--- src/rtl/seq_divider24_pkg.sv ---
// Shared constants, FSM state type and helpers for the sequential 24-bit divider.
package seq_divider24_pkg;

  localparam int unsigned DIV_WIDTH   = 24;
  localparam int unsigned DIV_LATENCY = 25;
  localparam int unsigned DIV_CNT_W   = 5;

  typedef enum logic [1:0] {
    IDLE,
    CALC,
    FIX,
    DONE
  } div_state_t;

  // Magnitude of an operand; 0x800000 in signed mode maps to 0x800000 unsigned.
  function automatic logic [DIV_WIDTH-1:0] div_abs(input logic [DIV_WIDTH-1:0] v,
                                                   input logic                 is_signed);
    return (is_signed && v[DIV_WIDTH-1]) ? (~v + 1'b1) : v;
  endfunction

endpackage

--- src/rtl/div24_nr_step.sv ---
// One radix-2 non-restoring division step: shift in the next dividend bit,
// then add or subtract the divisor magnitude depending on the current sign.
module div24_nr_step
  import seq_divider24_pkg::*;
#(
  parameter int unsigned WIDTH = DIV_WIDTH
) (
  input  logic [WIDTH:0]   rem_in,
  input  logic [WIDTH-1:0] quo_in,
  input  logic [WIDTH-1:0] dmag,
  output logic [WIDTH:0]   rem_out,
  output logic [WIDTH-1:0] quo_out
);

  logic [WIDTH:0] shifted;

  // The partial remainder stays within [-dmag, dmag), so the dropped MSB is
  // redundant and modulo-2^(WIDTH+1) arithmetic gives the exact result.
  always_comb begin
    shifted = {rem_in[WIDTH-1:0], quo_in[WIDTH-1]};
    if (rem_in[WIDTH]) begin
      rem_out = shifted + {1'b0, dmag};
    end else begin
      rem_out = shifted - {1'b0, dmag};
    end
    quo_out = {quo_in[WIDTH-2:0], ~rem_out[WIDTH]};
  end

endmodule

--- src/rtl/seq_divider24.sv ---
// Sequential 24-bit signed/unsigned divider, radix-2 non-restoring, valid/ready on both sides.
// Optional SEQ_DIV24_EARLY_EXIT_EN: skip iterations when divisor is 0 or |dividend| < |divisor|.
module seq_divider24
  import seq_divider24_pkg::*;
#(
  parameter int unsigned WIDTH = DIV_WIDTH
) (
  input  logic             clk,
  input  logic             rst_n,
  input  logic             inValid,
  output logic             inReady,
  input  logic             signedFlag,
  input  logic [WIDTH-1:0] dividend,
  input  logic [WIDTH-1:0] divisor,
  output logic             outValid,
  input  logic             outReady,
  output logic [WIDTH-1:0] quotient,
  output logic [WIDTH-1:0] remainder,
  output logic             divByZero,
  output logic             overflow
);

`ifdef SEQ_DIV24_EARLY_EXIT_EN
  localparam bit EARLY_EXIT = 1'b1;
`else
  localparam bit EARLY_EXIT = 1'b0;
`endif

  localparam logic [DIV_CNT_W-1:0] CNT_LOAD = DIV_CNT_W'(DIV_LATENCY - 2);
  localparam logic [WIDTH-1:0]     MOST_NEG = {1'b1, {(WIDTH-1){1'b0}}};

  div_state_t           state;
  logic [DIV_CNT_W-1:0] cnt;
  logic [WIDTH:0]       prem;
  logic [WIDTH-1:0]     qreg;
  logic [WIDTH-1:0]     dmag;
  logic [WIDTH-1:0]     dividend_raw;
  logic                 neg_q;
  logic                 neg_r;
  logic                 div0;
  logic                 ovf;

  logic [WIDTH:0]       prem_nxt;
  logic [WIDTH-1:0]     qreg_nxt;
  logic [WIDTH-1:0]     amag_in;
  logic [WIDTH-1:0]     bmag_in;
  logic                 early;
  logic [WIDTH:0]       prem_fix;
  logic [WIDTH-1:0]     rmag;
  logic [WIDTH-1:0]     q_fix;
  logic [WIDTH-1:0]     r_fix;

  div24_nr_step #(
    .WIDTH (WIDTH)
  ) u_step (
    .rem_in  (prem),
    .quo_in  (qreg),
    .dmag    (dmag),
    .rem_out (prem_nxt),
    .quo_out (qreg_nxt)
  );

  always_comb begin
    amag_in  = div_abs(dividend, signedFlag);
    bmag_in  = div_abs(divisor, signedFlag);
    early    = EARLY_EXIT && ((divisor == '0) || (amag_in < bmag_in));
    prem_fix = prem[WIDTH] ? (prem + {1'b0, dmag}) : prem;
    rmag     = prem_fix[WIDTH-1:0];
    q_fix    = div0 ? '1 : (neg_q ? -qreg : qreg);
    r_fix    = div0 ? dividend_raw : (neg_r ? -rmag : rmag);
  end

  // Early exit preloads the remainder with |dividend| and a zero quotient,
  // so FIX produces the same result as a full run without special casing.
  always_ff @(posedge clk or negedge rst_n) begin
    if (!rst_n) begin
      state        <= IDLE;
      cnt          <= '0;
      prem         <= '0;
      qreg         <= '0;
      dmag         <= '0;
      dividend_raw <= '0;
      neg_q        <= 1'b0;
      neg_r        <= 1'b0;
      div0         <= 1'b0;
      ovf          <= 1'b0;
      inReady      <= 1'b1;
      outValid     <= 1'b0;
      quotient     <= '0;
      remainder    <= '0;
      divByZero    <= 1'b0;
      overflow     <= 1'b0;
    end else begin
      case (state)
        IDLE: begin
          if (inValid) begin
            dmag         <= bmag_in;
            dividend_raw <= dividend;
            neg_q        <= signedFlag & (dividend[WIDTH-1] ^ divisor[WIDTH-1]);
            neg_r        <= signedFlag & dividend[WIDTH-1];
            div0         <= (divisor == '0);
            ovf          <= signedFlag && (dividend == MOST_NEG) && (divisor == '1);
            cnt          <= CNT_LOAD;
            inReady      <= 1'b0;
            if (early) begin
              prem  <= {1'b0, amag_in};
              qreg  <= '0;
              state <= FIX;
            end else begin
              prem  <= '0;
              qreg  <= amag_in;
              state <= CALC;
            end
          end
        end
        CALC: begin
          prem <= prem_nxt;
          qreg <= qreg_nxt;
          cnt  <= cnt - 1'b1;
          if (cnt == '0) begin
            state <= FIX;
          end
        end
        FIX: begin
          quotient  <= q_fix;
          remainder <= r_fix;
          divByZero <= div0;
          overflow  <= ovf;
          outValid  <= 1'b1;
          state     <= DONE;
        end
        DONE: begin
          if (outReady) begin
            outValid <= 1'b0;
            inReady  <= 1'b1;
            state    <= IDLE;
          end
        end
        default: state <= IDLE;
      endcase
    end
  end

endmodule

--- config.mk ---
export PLATFORM = asap7
export DESIGN_NAME = seq_divider24
export DESIGN_NICKNAME = d
export VERILOG_FILES = /design/src/rtl/seq_divider24_pkg.sv /design/src/rtl/div24_nr_step.sv /design/src/rtl/seq_divider24.sv
export SDC_FILE = /design/constraint.sdc
export NUM_CORES = 1
export LEC_CHECK = 0
export ABC_AREA = 1
export BUFFER_PORTS_ARGS = -buffer_cell BUFx2_ASAP7_75t_R
export CAP_MARGIN = 20
export CORE_MARGIN = 1
export CORE_UTILIZATION = 30
export CORNER = WC
export CTS_CLUSTER_SIZE = 30
export DETAILED_ROUTE_END_ITERATION = 16
export SLEW_MARGIN = 10
export SYNTH_ARGS = -nofsm -noshare
export SYNTH_HDL_FRONTEND = slang
export SYNTH_HIERARCHICAL = 1
export SYNTH_MINIMUM_KEEP_SIZE = 0
export SYNTH_SLANG_ARGS = --single-unit
--- constraint.sdc ---
# times in ps, capacitances in fF
create_clock -name clk -period 2710 [get_ports clk]
set_clock_uncertainty 15 [all_clocks]
set_input_delay 271 -clock clk [delete_from_list [all_inputs] [get_ports clk]]
set_output_delay 271 -clock clk [all_outputs]
set_load 5 [all_outputs]
==> flow_metrics.env, run 1 <==
export IMPL_status="completed"
export IMPL_final_cell_mix="333 x INVx1, 238 x NOR2x1, 191 x NAND2x1"
export IMPL_reg2reg_slack_ps=1672
export IMPL_grt_first_pass_wirelength_mm=8.43
export IMPL_die_w_um=29.8
export IMPL_cts_tree="built"
export IMPL_leakage_uw=2.25
export IMPL_die_y_um=29.8
export IMPL_area_growth_pct=8.91
export IMPL_cts_root_buf="BUFx8"
export IMPL_critPathLaunchType="flip-flop"
export IMPL_final_common_cell="INVx1"
export IMPL_dieArea_um2=890
export IMPL_fin_crit_ps=1038
export IMPL_post_route_period_util=0.383
export IMPL_cts_sinks=160
export IMPL_rsz0062_at_grt="no"
export IMPL_hold_path_class="reg -> reg"
export IMPL_dp_hpwl_mm=4.52
export IMPL_n_fill_cell=3532
export IMPL_start_util=0.304
export IMPL_wl_mm=5.48
export IMPL_final_nets=2196
export IMPL_ys_async_sr_fraction=1.00
export IMPL_cp_arrival_ps=1105
export IMPL_viasPerCell=6.97
export IMPL_via_count=16800
export IMPL_diodes=0
export IMPL_reg2reg_to="qreg[0]"
export IMPL_cp_end_kind="flip-flop"
export IMPL_yosys_warnings=33
export IMPL_clk_latency_ps=122
export IMPL_htreeDepth=4
export IMPL_power_density_nw_per_um2=2790
export IMPL_grt_overflow=0
export IMPL_synth_top_flop_cell="DFFASRHQNx1"
export IMPL_setup_violations=0
export IMPL_crit_path_max_incr_delay_ps=145
export IMPL_critPathSlowestCell="INVx2"
export IMPL_r2r_start="prem[24]"
export IMPL_fin_tns_setup_ps=0
export IMPL_pin_count=105
export IMPL_endpoint="qreg[0]"
export IMPL_p_sw_uw=359
export IMPL_m4_usage=0.0199
export IMPL_coreArea_um2=764
export IMPL_crit_type="reg -> reg"
export IMPL_avgSynthCellArea_um2=0.118
export IMPL_p_int_uw=344
export IMPL_route_m3_wl_mm=2.61
export IMPL_grt_busiest_layer="M2"
export IMPL_slew_headroom=0.175
export IMPL_r2r_cells=16
export IMPL_io_buffers=104
export IMPL_p_clk_frac=0.092
export IMPL_path_buf_inv=4
export IMPL_crit_chain="BUFx2 -> INVx3 -> INVx2 -> OAI21x1 -> AOI21x1 -> INVx1 -> AOI21x1 -> NOR2x1 -> NAND2x1 -> NOR2x1 -> AOI21x1 -> OAI21x1 -> XOR2x2 -> AND3x1 -> AO21x1 -> AO21x1"
export IMPL_post_cts_setup_buffer_count=0
export IMPL_crit_family="buffers and inverters"
export IMPL_cpMostUsedCell="AOI21x1"
export IMPL_seqPwrFrac=0.174
export IMPL_p_comb_frac=0.734
export IMPL_grt_pass1_vias=15200
export IMPL_cap_viol_max_count=0
export IMPL_grtUsageTotal=0.0751
export IMPL_synth_top_area_share=0.261
export IMPL_crit_start="prem[24]"
export IMPL_drv_slew=0
export IMPL_grt_use_m2=0.185
export IMPL_synth_cell_types=44
export IMPL_firstDrtPassIters=4
export IMPL_switching_share=0.509
export IMPL_ant_nets=0
export IMPL_synth_area_top_cells="DFFASRHQNx1 26%, NOR2x1 9.0%, OAI21x1 7.9%"
export IMPL_grt_max_degree=68
export IMPL_drc=0
export IMPL_cp_max_fo=29
export IMPL_ys_seq_elements=160
export IMPL_timing_fmax_ghz=0.963
export IMPL_ys_seq_area_frac=0.261
export IMPL_clockBufferDepth=2
export IMPL_rows=102
export IMPL_hold_buffers=0
export IMPL_worst_slew_pin_slew_ps=264
export IMPL_cp_depth=16
export IMPL_dr_first_iter_drc_count=333
export IMPL_ir_drop_v=0.00107
export IMPL_synth_cells=1972
export IMPL_layout_drive_gt1_share=0.184
export IMPL_wire_per_inst_um=2.27
export IMPL_totalPowerFinal_uw=705
export IMPL_use_m3=0.146
export IMPL_final_hold_viol_count=0
export IMPL_route_m4_wl_um=448
export IMPL_synth_top_area_cell="DFFASRHQNx1"
export IMPL_ctsResizeCount=0
export IMPL_min_from="qreg[23]"
export IMPL_place_congestion=0.610
export IMPL_synth_area_um2=232
export IMPL_m2_length_mm=2.31
export IMPL_clk_transition_reported_paths_ps=21
export IMPL_cts_buffers=17
export IMPL_worst_ep_required_time_ps=2777
sequential cells by signal, indices dropped and copies added, names as in the netlist, 2 cells and up:
signal        count
prem             25
dividend_raw     24
dmag             24
qreg             24
quotient         24
remainder        24
cnt               5
state             2
power groups by stage:
stage / Sequential [uW] / Combinational, uW / Clock, uW
after global routing: 125 / 544 / 67.5
after global placement: 123 / 513 / 0
after CTS: 123 / 518 / 65.4
after detailed placement: 124 / 517 / 0
final: 123 / 518 / 64.7
after floorplan: 114 / 487 / 0
synth_stat cells, drive strengths merged (24+ instances only):
library cell and number:
AND2 48, BUF 128, AO21 150, NAND3 39, AOI22 27, AO32 27, DFFASRHQN 160, NOR2 252
AOI21 148, AND3 36, INV 348, OA21 36, NAND2 203, XOR2 92, XNOR2 24, OAI21 158
metrics by stage:
stage,area [um^2],setup WS (ps),hold slack (ps),instances,util
2_1_floorplan,239,1763,64.7,2131,-
3_3_place_gp,246,1700,68.5,2378,0.321
3_5_place_dp,246,1690,67.9,2378,0.321
4_1_cts,253,1683,67.6,2410,0.331
5_1_grt,253,1637,72.4,2410,0.331
6_report,253,1672,68.0,2410,0.331
layout make-up:
type	count	area, um^2	area share
clock buffers	18	5.48	0.0217
clock inverters	14	2.08	0.00824
inverters	348	15.5	0.0610
multi-input cells	1335	146	0.577
flip-flops and latches	160	60.7	0.240
well taps	256	7.46	0.0295
tie cells	160	7.00	0.0276
repair buffers	119	8.95	0.0354
routing by layer:
layer  up-vias  part of all wire
M5           0             0.020
M3         816              0.48
M7           -                 0
M1        6465                 -
M4          82             0.082
M2        9439              0.42
M6           0                 0
worst min-delay path by stage:
stage,endpoint,slack (ps),cells after the start
finish,qreg[23],68,1
global route,quotient[11],72,1
CTS,qreg[23],68,1
detailed placement,qreg[23],68,1
global placement,qreg[23],68,1
floorplan,qreg[23],65,1
cells by family (layout without fill, tap and decap cells):
group,Yosys count,count (layout),synth area share
simple gates,625,625,0.262
compound gates,587,587,0.281
buf+inv,476,499,0.111
flops,160,160,0.261
xor+xnor,116,116,0.0809
fa+ha+maj,7,7,0.00458
other cells,1,160,0.000188
No activity file was read; power rests on OpenSTA's default activity.
==> run 2, diff against run 1 <==
==> constraint.sdc (replaced) <==
# times in ps, capacitances in fF
create_clock -name clk -period 1015 [get_ports clk]
set_clock_uncertainty 15 [all_clocks]
set_input_delay 101.5 -clock clk [delete_from_list [all_inputs] [get_ports clk]]
set_output_delay 101.5 -clock clk [all_outputs]
set_load 5 [all_outputs]
==> run 2 against run 1 <==
Combinational power grew to 2.7 times the previous value. Final cell count rose by 0.58%. Sequential share of layout area is 0.12 points lower. Global-route usage up 0.23 points. Fmax is 13% higher. Worst setup slack got worse by 1600 ps.
==> flow_metrics.env, run 2 (synthesized netlist as in run 1, its figures left out) <==
export IMPL_status="completed"
export IMPL_final_cell_mix="333 x INVx1, 238 x NOR2x1, 191 x NAND2x1"
export IMPL_grt_max_degree=71
export IMPL_largest_reg_flops=25
export IMPL_fin_crit_ps=921
export IMPL_ir_drop_v=0.00219
export IMPL_area_growth_pct=9.44
export IMPL_cts_root_buf="BUFx8"
export IMPL_firstDrtPassIters=4
export IMPL_dieArea_um2=890
export IMPL_layout_drive_gt1_share=0.190
export IMPL_wl_mm=5.72
export IMPL_slew_headroom=0.220
export IMPL_dpl_cell_area_um2=246
export IMPL_final_nets=2210
export IMPL_worst_slew_pin_slew_ps=250
export IMPL_via_count=17100
export IMPL_hold_path_class="in -> async"
export IMPL_top_register="prem"
export IMPL_final_common_cell="INVx1"
export IMPL_worst_ep_required_time_ps=1084
export IMPL_timing_fmax_ghz=1.09
export IMPL_wire_per_inst_um=2.36
export IMPL_grt_pass1_vias=15600
export IMPL_htreeDepth=4
export IMPL_grt_first_pass_wirelength_mm=8.65
export IMPL_power_density_nw_per_um2=7460
export IMPL_die_y_um=29.8
export IMPL_cts_tree="built"
export IMPL_pin_count=105
export IMPL_diodes=0
export IMPL_rows=102
export IMPL_fin_tns_setup_ps=0
export IMPL_drv_slew=0
export IMPL_viasPerCell=7.06
export IMPL_clockBufferDepth=2
export IMPL_place_congestion=0.578
export IMPL_io_buffers=104
export IMPL_setup_violations=0
export IMPL_cap_viol_max_count=0
export IMPL_grt_overflow=0
export IMPL_dr_first_iter_drc_count=322
export IMPL_post_route_period_util=0.907
export IMPL_coreArea_um2=764
export IMPL_ant_nets=0
export IMPL_die_w_um=29.8
export IMPL_crit_type="reg -> reg"
export IMPL_whs_ps=2.63
export IMPL_cts_buffers=17
export IMPL_dp_hpwl_mm=4.71
export IMPL_ctsResizeCount=0
export IMPL_grtUsageTotal=0.0774
export IMPL_leakage_uw=2.26
export IMPL_drc=0
export IMPL_final_hold_viol_count=0
export IMPL_clk_transition_reported_paths_ps=21
export IMPL_start_util=0.304
export IMPL_rsz0062_at_grt="no"
export IMPL_cp_arrival_ps=990
export IMPL_clk_latency_ps=120
export IMPL_cts_sinks=160
export IMPL_cp_max_fo=11
export IMPL_critPathLaunchType="flip-flop"
export IMPL_cp_end_kind="flip-flop"
export IMPL_final_area_um2=254
## run 2: cell types whose count changed in the layout (fill, tap and decap cells not counted), sizes merged
| cell | change |
|---|---|
| INV | -2 |
| CKINVDC | +1 |
| BUF | +15 |
## run 2: per-stage QoR
step,total power [uW],setup WS (ps),instances,utilization
final,1900,94.3,2424,0.333
after global routing,1980,59.5,2424,0.333
after CTS,1900,97.8,2419,0.332
after detailed placement,1730,106,2384,0.322
after global placement,1710,121,2384,0.322
after floorplan,1600,68.1,2131,-
## run 2: timing repair
action | CTS | global route
endpoints found under the hold margin | 70 | 5
hold buffers | 3 | 5
setup buffers | 0 | 0
## run 2: metal layers
metal | global-route usage | part of all wire | wire length [um] | vias to the layer above
M5 | 0.0173 | 0.021 | 120 | 0
M1 | - | - | - | 6494
M6 | 0 | 0 | 0 | 0
M2 | 0.179 | 0.39 | 2260 | 9742
M3 | 0.157 | 0.50 | 2840 | 797
M7 | 0 | 0 | 0 | -
M4 | 0.0232 | 0.089 | 509 | 82
## run 2: final timing paths
check,startpoint,endpoint,slack [ps],cells past startpoint
min reg2reg,qreg[23],qreg[23],68,1
max in group asynchronous,rst_n,inReady,726,3
min in group clk,dividend[15],dividend_raw[15],6,2
max reg2reg,dmag[2],qreg[0],94,18
max,dmag[2],qreg[0],94,18
min,rst_n,dividend_raw[14],3,2
## run 2: layout make-up
cell class / count / area, um^2
Tie cell: 160 / 7.00
Tap cell: 256 / 7.46
Multi-Input combinational cell: 1335 / 146
Clock buffer: 19 / 5.45
Sequential cell: 160 / 60.7
Clock inverter: 13 / 2.26
Inverter: 348 / 15.5
Fill cell: 3661 / 510
Timing Repair Buffer: 133 / 10.0
## run 2: where the power goes
group | internal, uW | switching (uW)
combinational | 573 | 829
clock | 97.4 | 73.4
sequential | 248 | 76.2
total | 918 | 979
## run 2: worst max-delay path: stages, from the launching register on
cell         delay (ps)
DFFASRHQNx1         137
INVx1                73
INVx2                43
NAND2x2              39
NOR2x2               37
NAND2x1              39
OAI21x1              73
AOI21x1              47
INVx1                35
AOI21x1              33
NOR2x1               36
NAND2x1              35
NOR2x1               33
AOI21x1              26
OAI21x1              29
XOR2x2               54
AND3x1               38
AO21x1               26
AO21x1               29
==> run 3, diff against run 2 <==
--- a/config.mk
+++ b/config.mk
@@ -8,7 +8,7 @@
 export ABC_AREA = 1
 export BUFFER_PORTS_ARGS = -buffer_cell BUFx2_ASAP7_75t_R
 export CAP_MARGIN = 20
-export CORE_MARGIN = 1
+export CORE_MARGIN = 2
 export CORE_UTILIZATION = 30
 export CORNER = WC
 export CTS_CLUSTER_SIZE = 30
==> run 3 against run 2 <==
Hold slack got worse by 2.2 ps. Via count fell by 2.0%. Non-clock buffer count rose by 1. Wire length fell by 1.9%. Combinational power barely moved. Sequential power barely moved. Critical path depth fell by 2. Register-to-register slack got worse by 12 ps.
==> flow_metrics.env, run 3 (synthesized netlist as in run 1, its figures left out) <==
export IMPL_area_growth_pct=9.26
export IMPL_reg2reg_slack_ps=82
export IMPL_dp_cells=2383
export IMPL_leakage_uw=2.26
export IMPL_ir_drop_v=0.00226
export IMPL_hold_path_class="in -> async"
export IMPL_cp_arrival_ps=1000
export IMPL_drv_slew=0
export IMPL_top_register="prem"
export IMPL_coreArea_um2=764
export IMPL_cp_max_fo=13
export IMPL_route_m4_wl_um=491
export IMPL_clk_transition_reported_paths_ps=21
export IMPL_rows=102
export IMPL_cts_root_buf="BUFx8"
export IMPL_power_density_nw_per_um2=7390
export IMPL_grt_first_pass_wirelength_mm=8.51
export IMPL_grt_max_degree=75
export IMPL_post_route_period_util=0.919
export IMPL_cts_buffers=17
export IMPL_wire_per_inst_um=2.32
export IMPL_worst_ep_required_time_ps=1082
export IMPL_final_hold_viol_count=0
export IMPL_p_clk_frac=0.090
export IMPL_grt_overflow=0
export IMPL_ant_nets=0
export IMPL_cp_end_kind="flip-flop"
export IMPL_p_sw_uw=955
export IMPL_via_count=16800
export IMPL_final_common_cell="INVx1"
export IMPL_dpl_worst_slack_ps=90.8
export IMPL_layout_drive_gt1_share=0.190
export IMPL_route_m3_wl_mm=2.73
export IMPL_timing_fmax_ghz=1.07
export IMPL_largest_reg_flops=25
export IMPL_diodes=0
export IMPL_setup_ws_ps=82.4
export IMPL_clk_latency_ps=121
export IMPL_seqPwrFrac=0.173
export IMPL_place_congestion=0.601
export IMPL_rsz0062_at_grt="no"
export IMPL_final_area_um2=254
export IMPL_final_nets=2211
export IMPL_firstDrtPassIters=4
export IMPL_start_util=0.304
export IMPL_p_int_uw=919
export IMPL_critPathLaunchType="flip-flop"
export IMPL_cts_tree="built"
export IMPL_dieArea_um2=1010
export IMPL_wl_mm=5.62
export IMPL_fin_crit_ps=933
export IMPL_slew_headroom=0.225
export IMPL_status="completed"
export IMPL_setup_violations=0
export IMPL_dr_first_iter_drc_count=304
export IMPL_clockBufferDepth=2
export IMPL_cts_sinks=160
export IMPL_p_comb_frac=0.738
export IMPL_dpl_cell_area_um2=246
export IMPL_grt_pass1_vias=15400
export IMPL_drc=0
export IMPL_io_buffers=104
export IMPL_stdcell_count=2425
export IMPL_die_w_um=31.8
export IMPL_cap_viol_max_count=0
export IMPL_ctsResizeCount=0
export IMPL_fin_tns_setup_ps=0
export IMPL_viasPerCell=6.92
export IMPL_htreeDepth=4
export IMPL_crit_type="reg -> reg"
export IMPL_worst_slew_pin_slew_ps=248
export IMPL_grtUsageTotal=0.0672
export IMPL_die_y_um=31.8
export IMPL_post_route_util=0.332
export IMPL_pin_count=105
export IMPL_final_cell_mix="333 x INVx1, 238 x NOR2x1, 191 x NAND2x1"
export IMPL_dp_hpwl_mm=4.70
export IMPL_switching_share=0.509
export IMPL_m2_length_mm=2.27
-- run 3: cell count changes in the layout (fill, tap and decap cells not counted), moves of 2 or more --
| cell | change |
|---|---|
| BUFx2 | +2 |
| CKINVDCx8 | -2 |
| INVx4 | +2 |
| INVx6 | -2 |
-- run 3: timing repair --
action,4_1_cts,5_1_grt
endpoints found under the setup margin,0,0
hold buffers,9,1
endpoints found under the hold margin,42,1
setup buffers,0,0
-- run 3: final timing paths --
| path | startpoint | endpoint | depth (start not counted) |
|---|---|---|---|
| setup / recovery | dmag[2] | qreg[0] | 16 |
| hold / removal | rst_n | remainder[18] | 2 |
| setup reg to reg | dmag[2] | qreg[0] | 16 |
| hold reg to reg | quotient[11] | quotient[11] | 1 |
| max in group asynchronous | rst_n | quotient[3] | 3 |
| min in group clk | dividend[4] | dividend_raw[4] | 2 |
-- run 3: through the flow --
| step | hold slack, ps | power [uW] |
|---|---|---|
| 6_report | 0.466 | 1880 |
| 3_3_place_gp | 68.4 | 1700 |
| 5_1_grt | 0.0318 | 1960 |
| 4_1_cts | 0.670 | 1880 |
| 3_5_place_dp | 68.7 | 1710 |
| 2_1_floorplan | 43.7 | 1600 |
-- run 3: final cells by class --
cell class	count	area (um^2)
Clock buffer	20	5.63
Sequential cell	160	60.7
Clock inverter	12	1.68
Tie cell	160	7.00
Multi-Input combinational cell	1335	146
Tap cell	256	7.46
Timing Repair Buffer	134	10.0
Fill cell	3642	510
Inverter	348	15.5
-- run 3: routing by layer --
metal	GRT usage	vias up
M7	0	-
M6	0	0
M5	0.0136	2
M4	0.0232	86
M3	0.135	774
M2	0.155	9411
M1	-	6496
-- run 3: worst max-delay path, cell delays in order, from the launching register on --
cell and delay [ps]:
DFFASRHQNx1 140, INVx1 74, NOR3x1 62, AOI21x1 106, NOR2x1 90, NAND3x1 55, NAND3x1 32, NAND2x1 35
NOR3x1 29, NAND2x1 36, NOR2x1 24, NOR2x1 28, OAI21x1 26, XOR2x2 53, AND3x1 36, AO21x1 25
AO21x1 29
-- run 3: power groups by stage --
stage / clock network (uW) / logic [uW] / registers, uW
3_5_place_dp: 0 / 1380 / 327
4_1_cts: 170 / 1390 / 324
2_1_floorplan: 0 / 1300 / 304
5_1_grt: 176 / 1450 / 330
6_report: 168 / 1380 / 324
3_3_place_gp: 0 / 1370 / 325
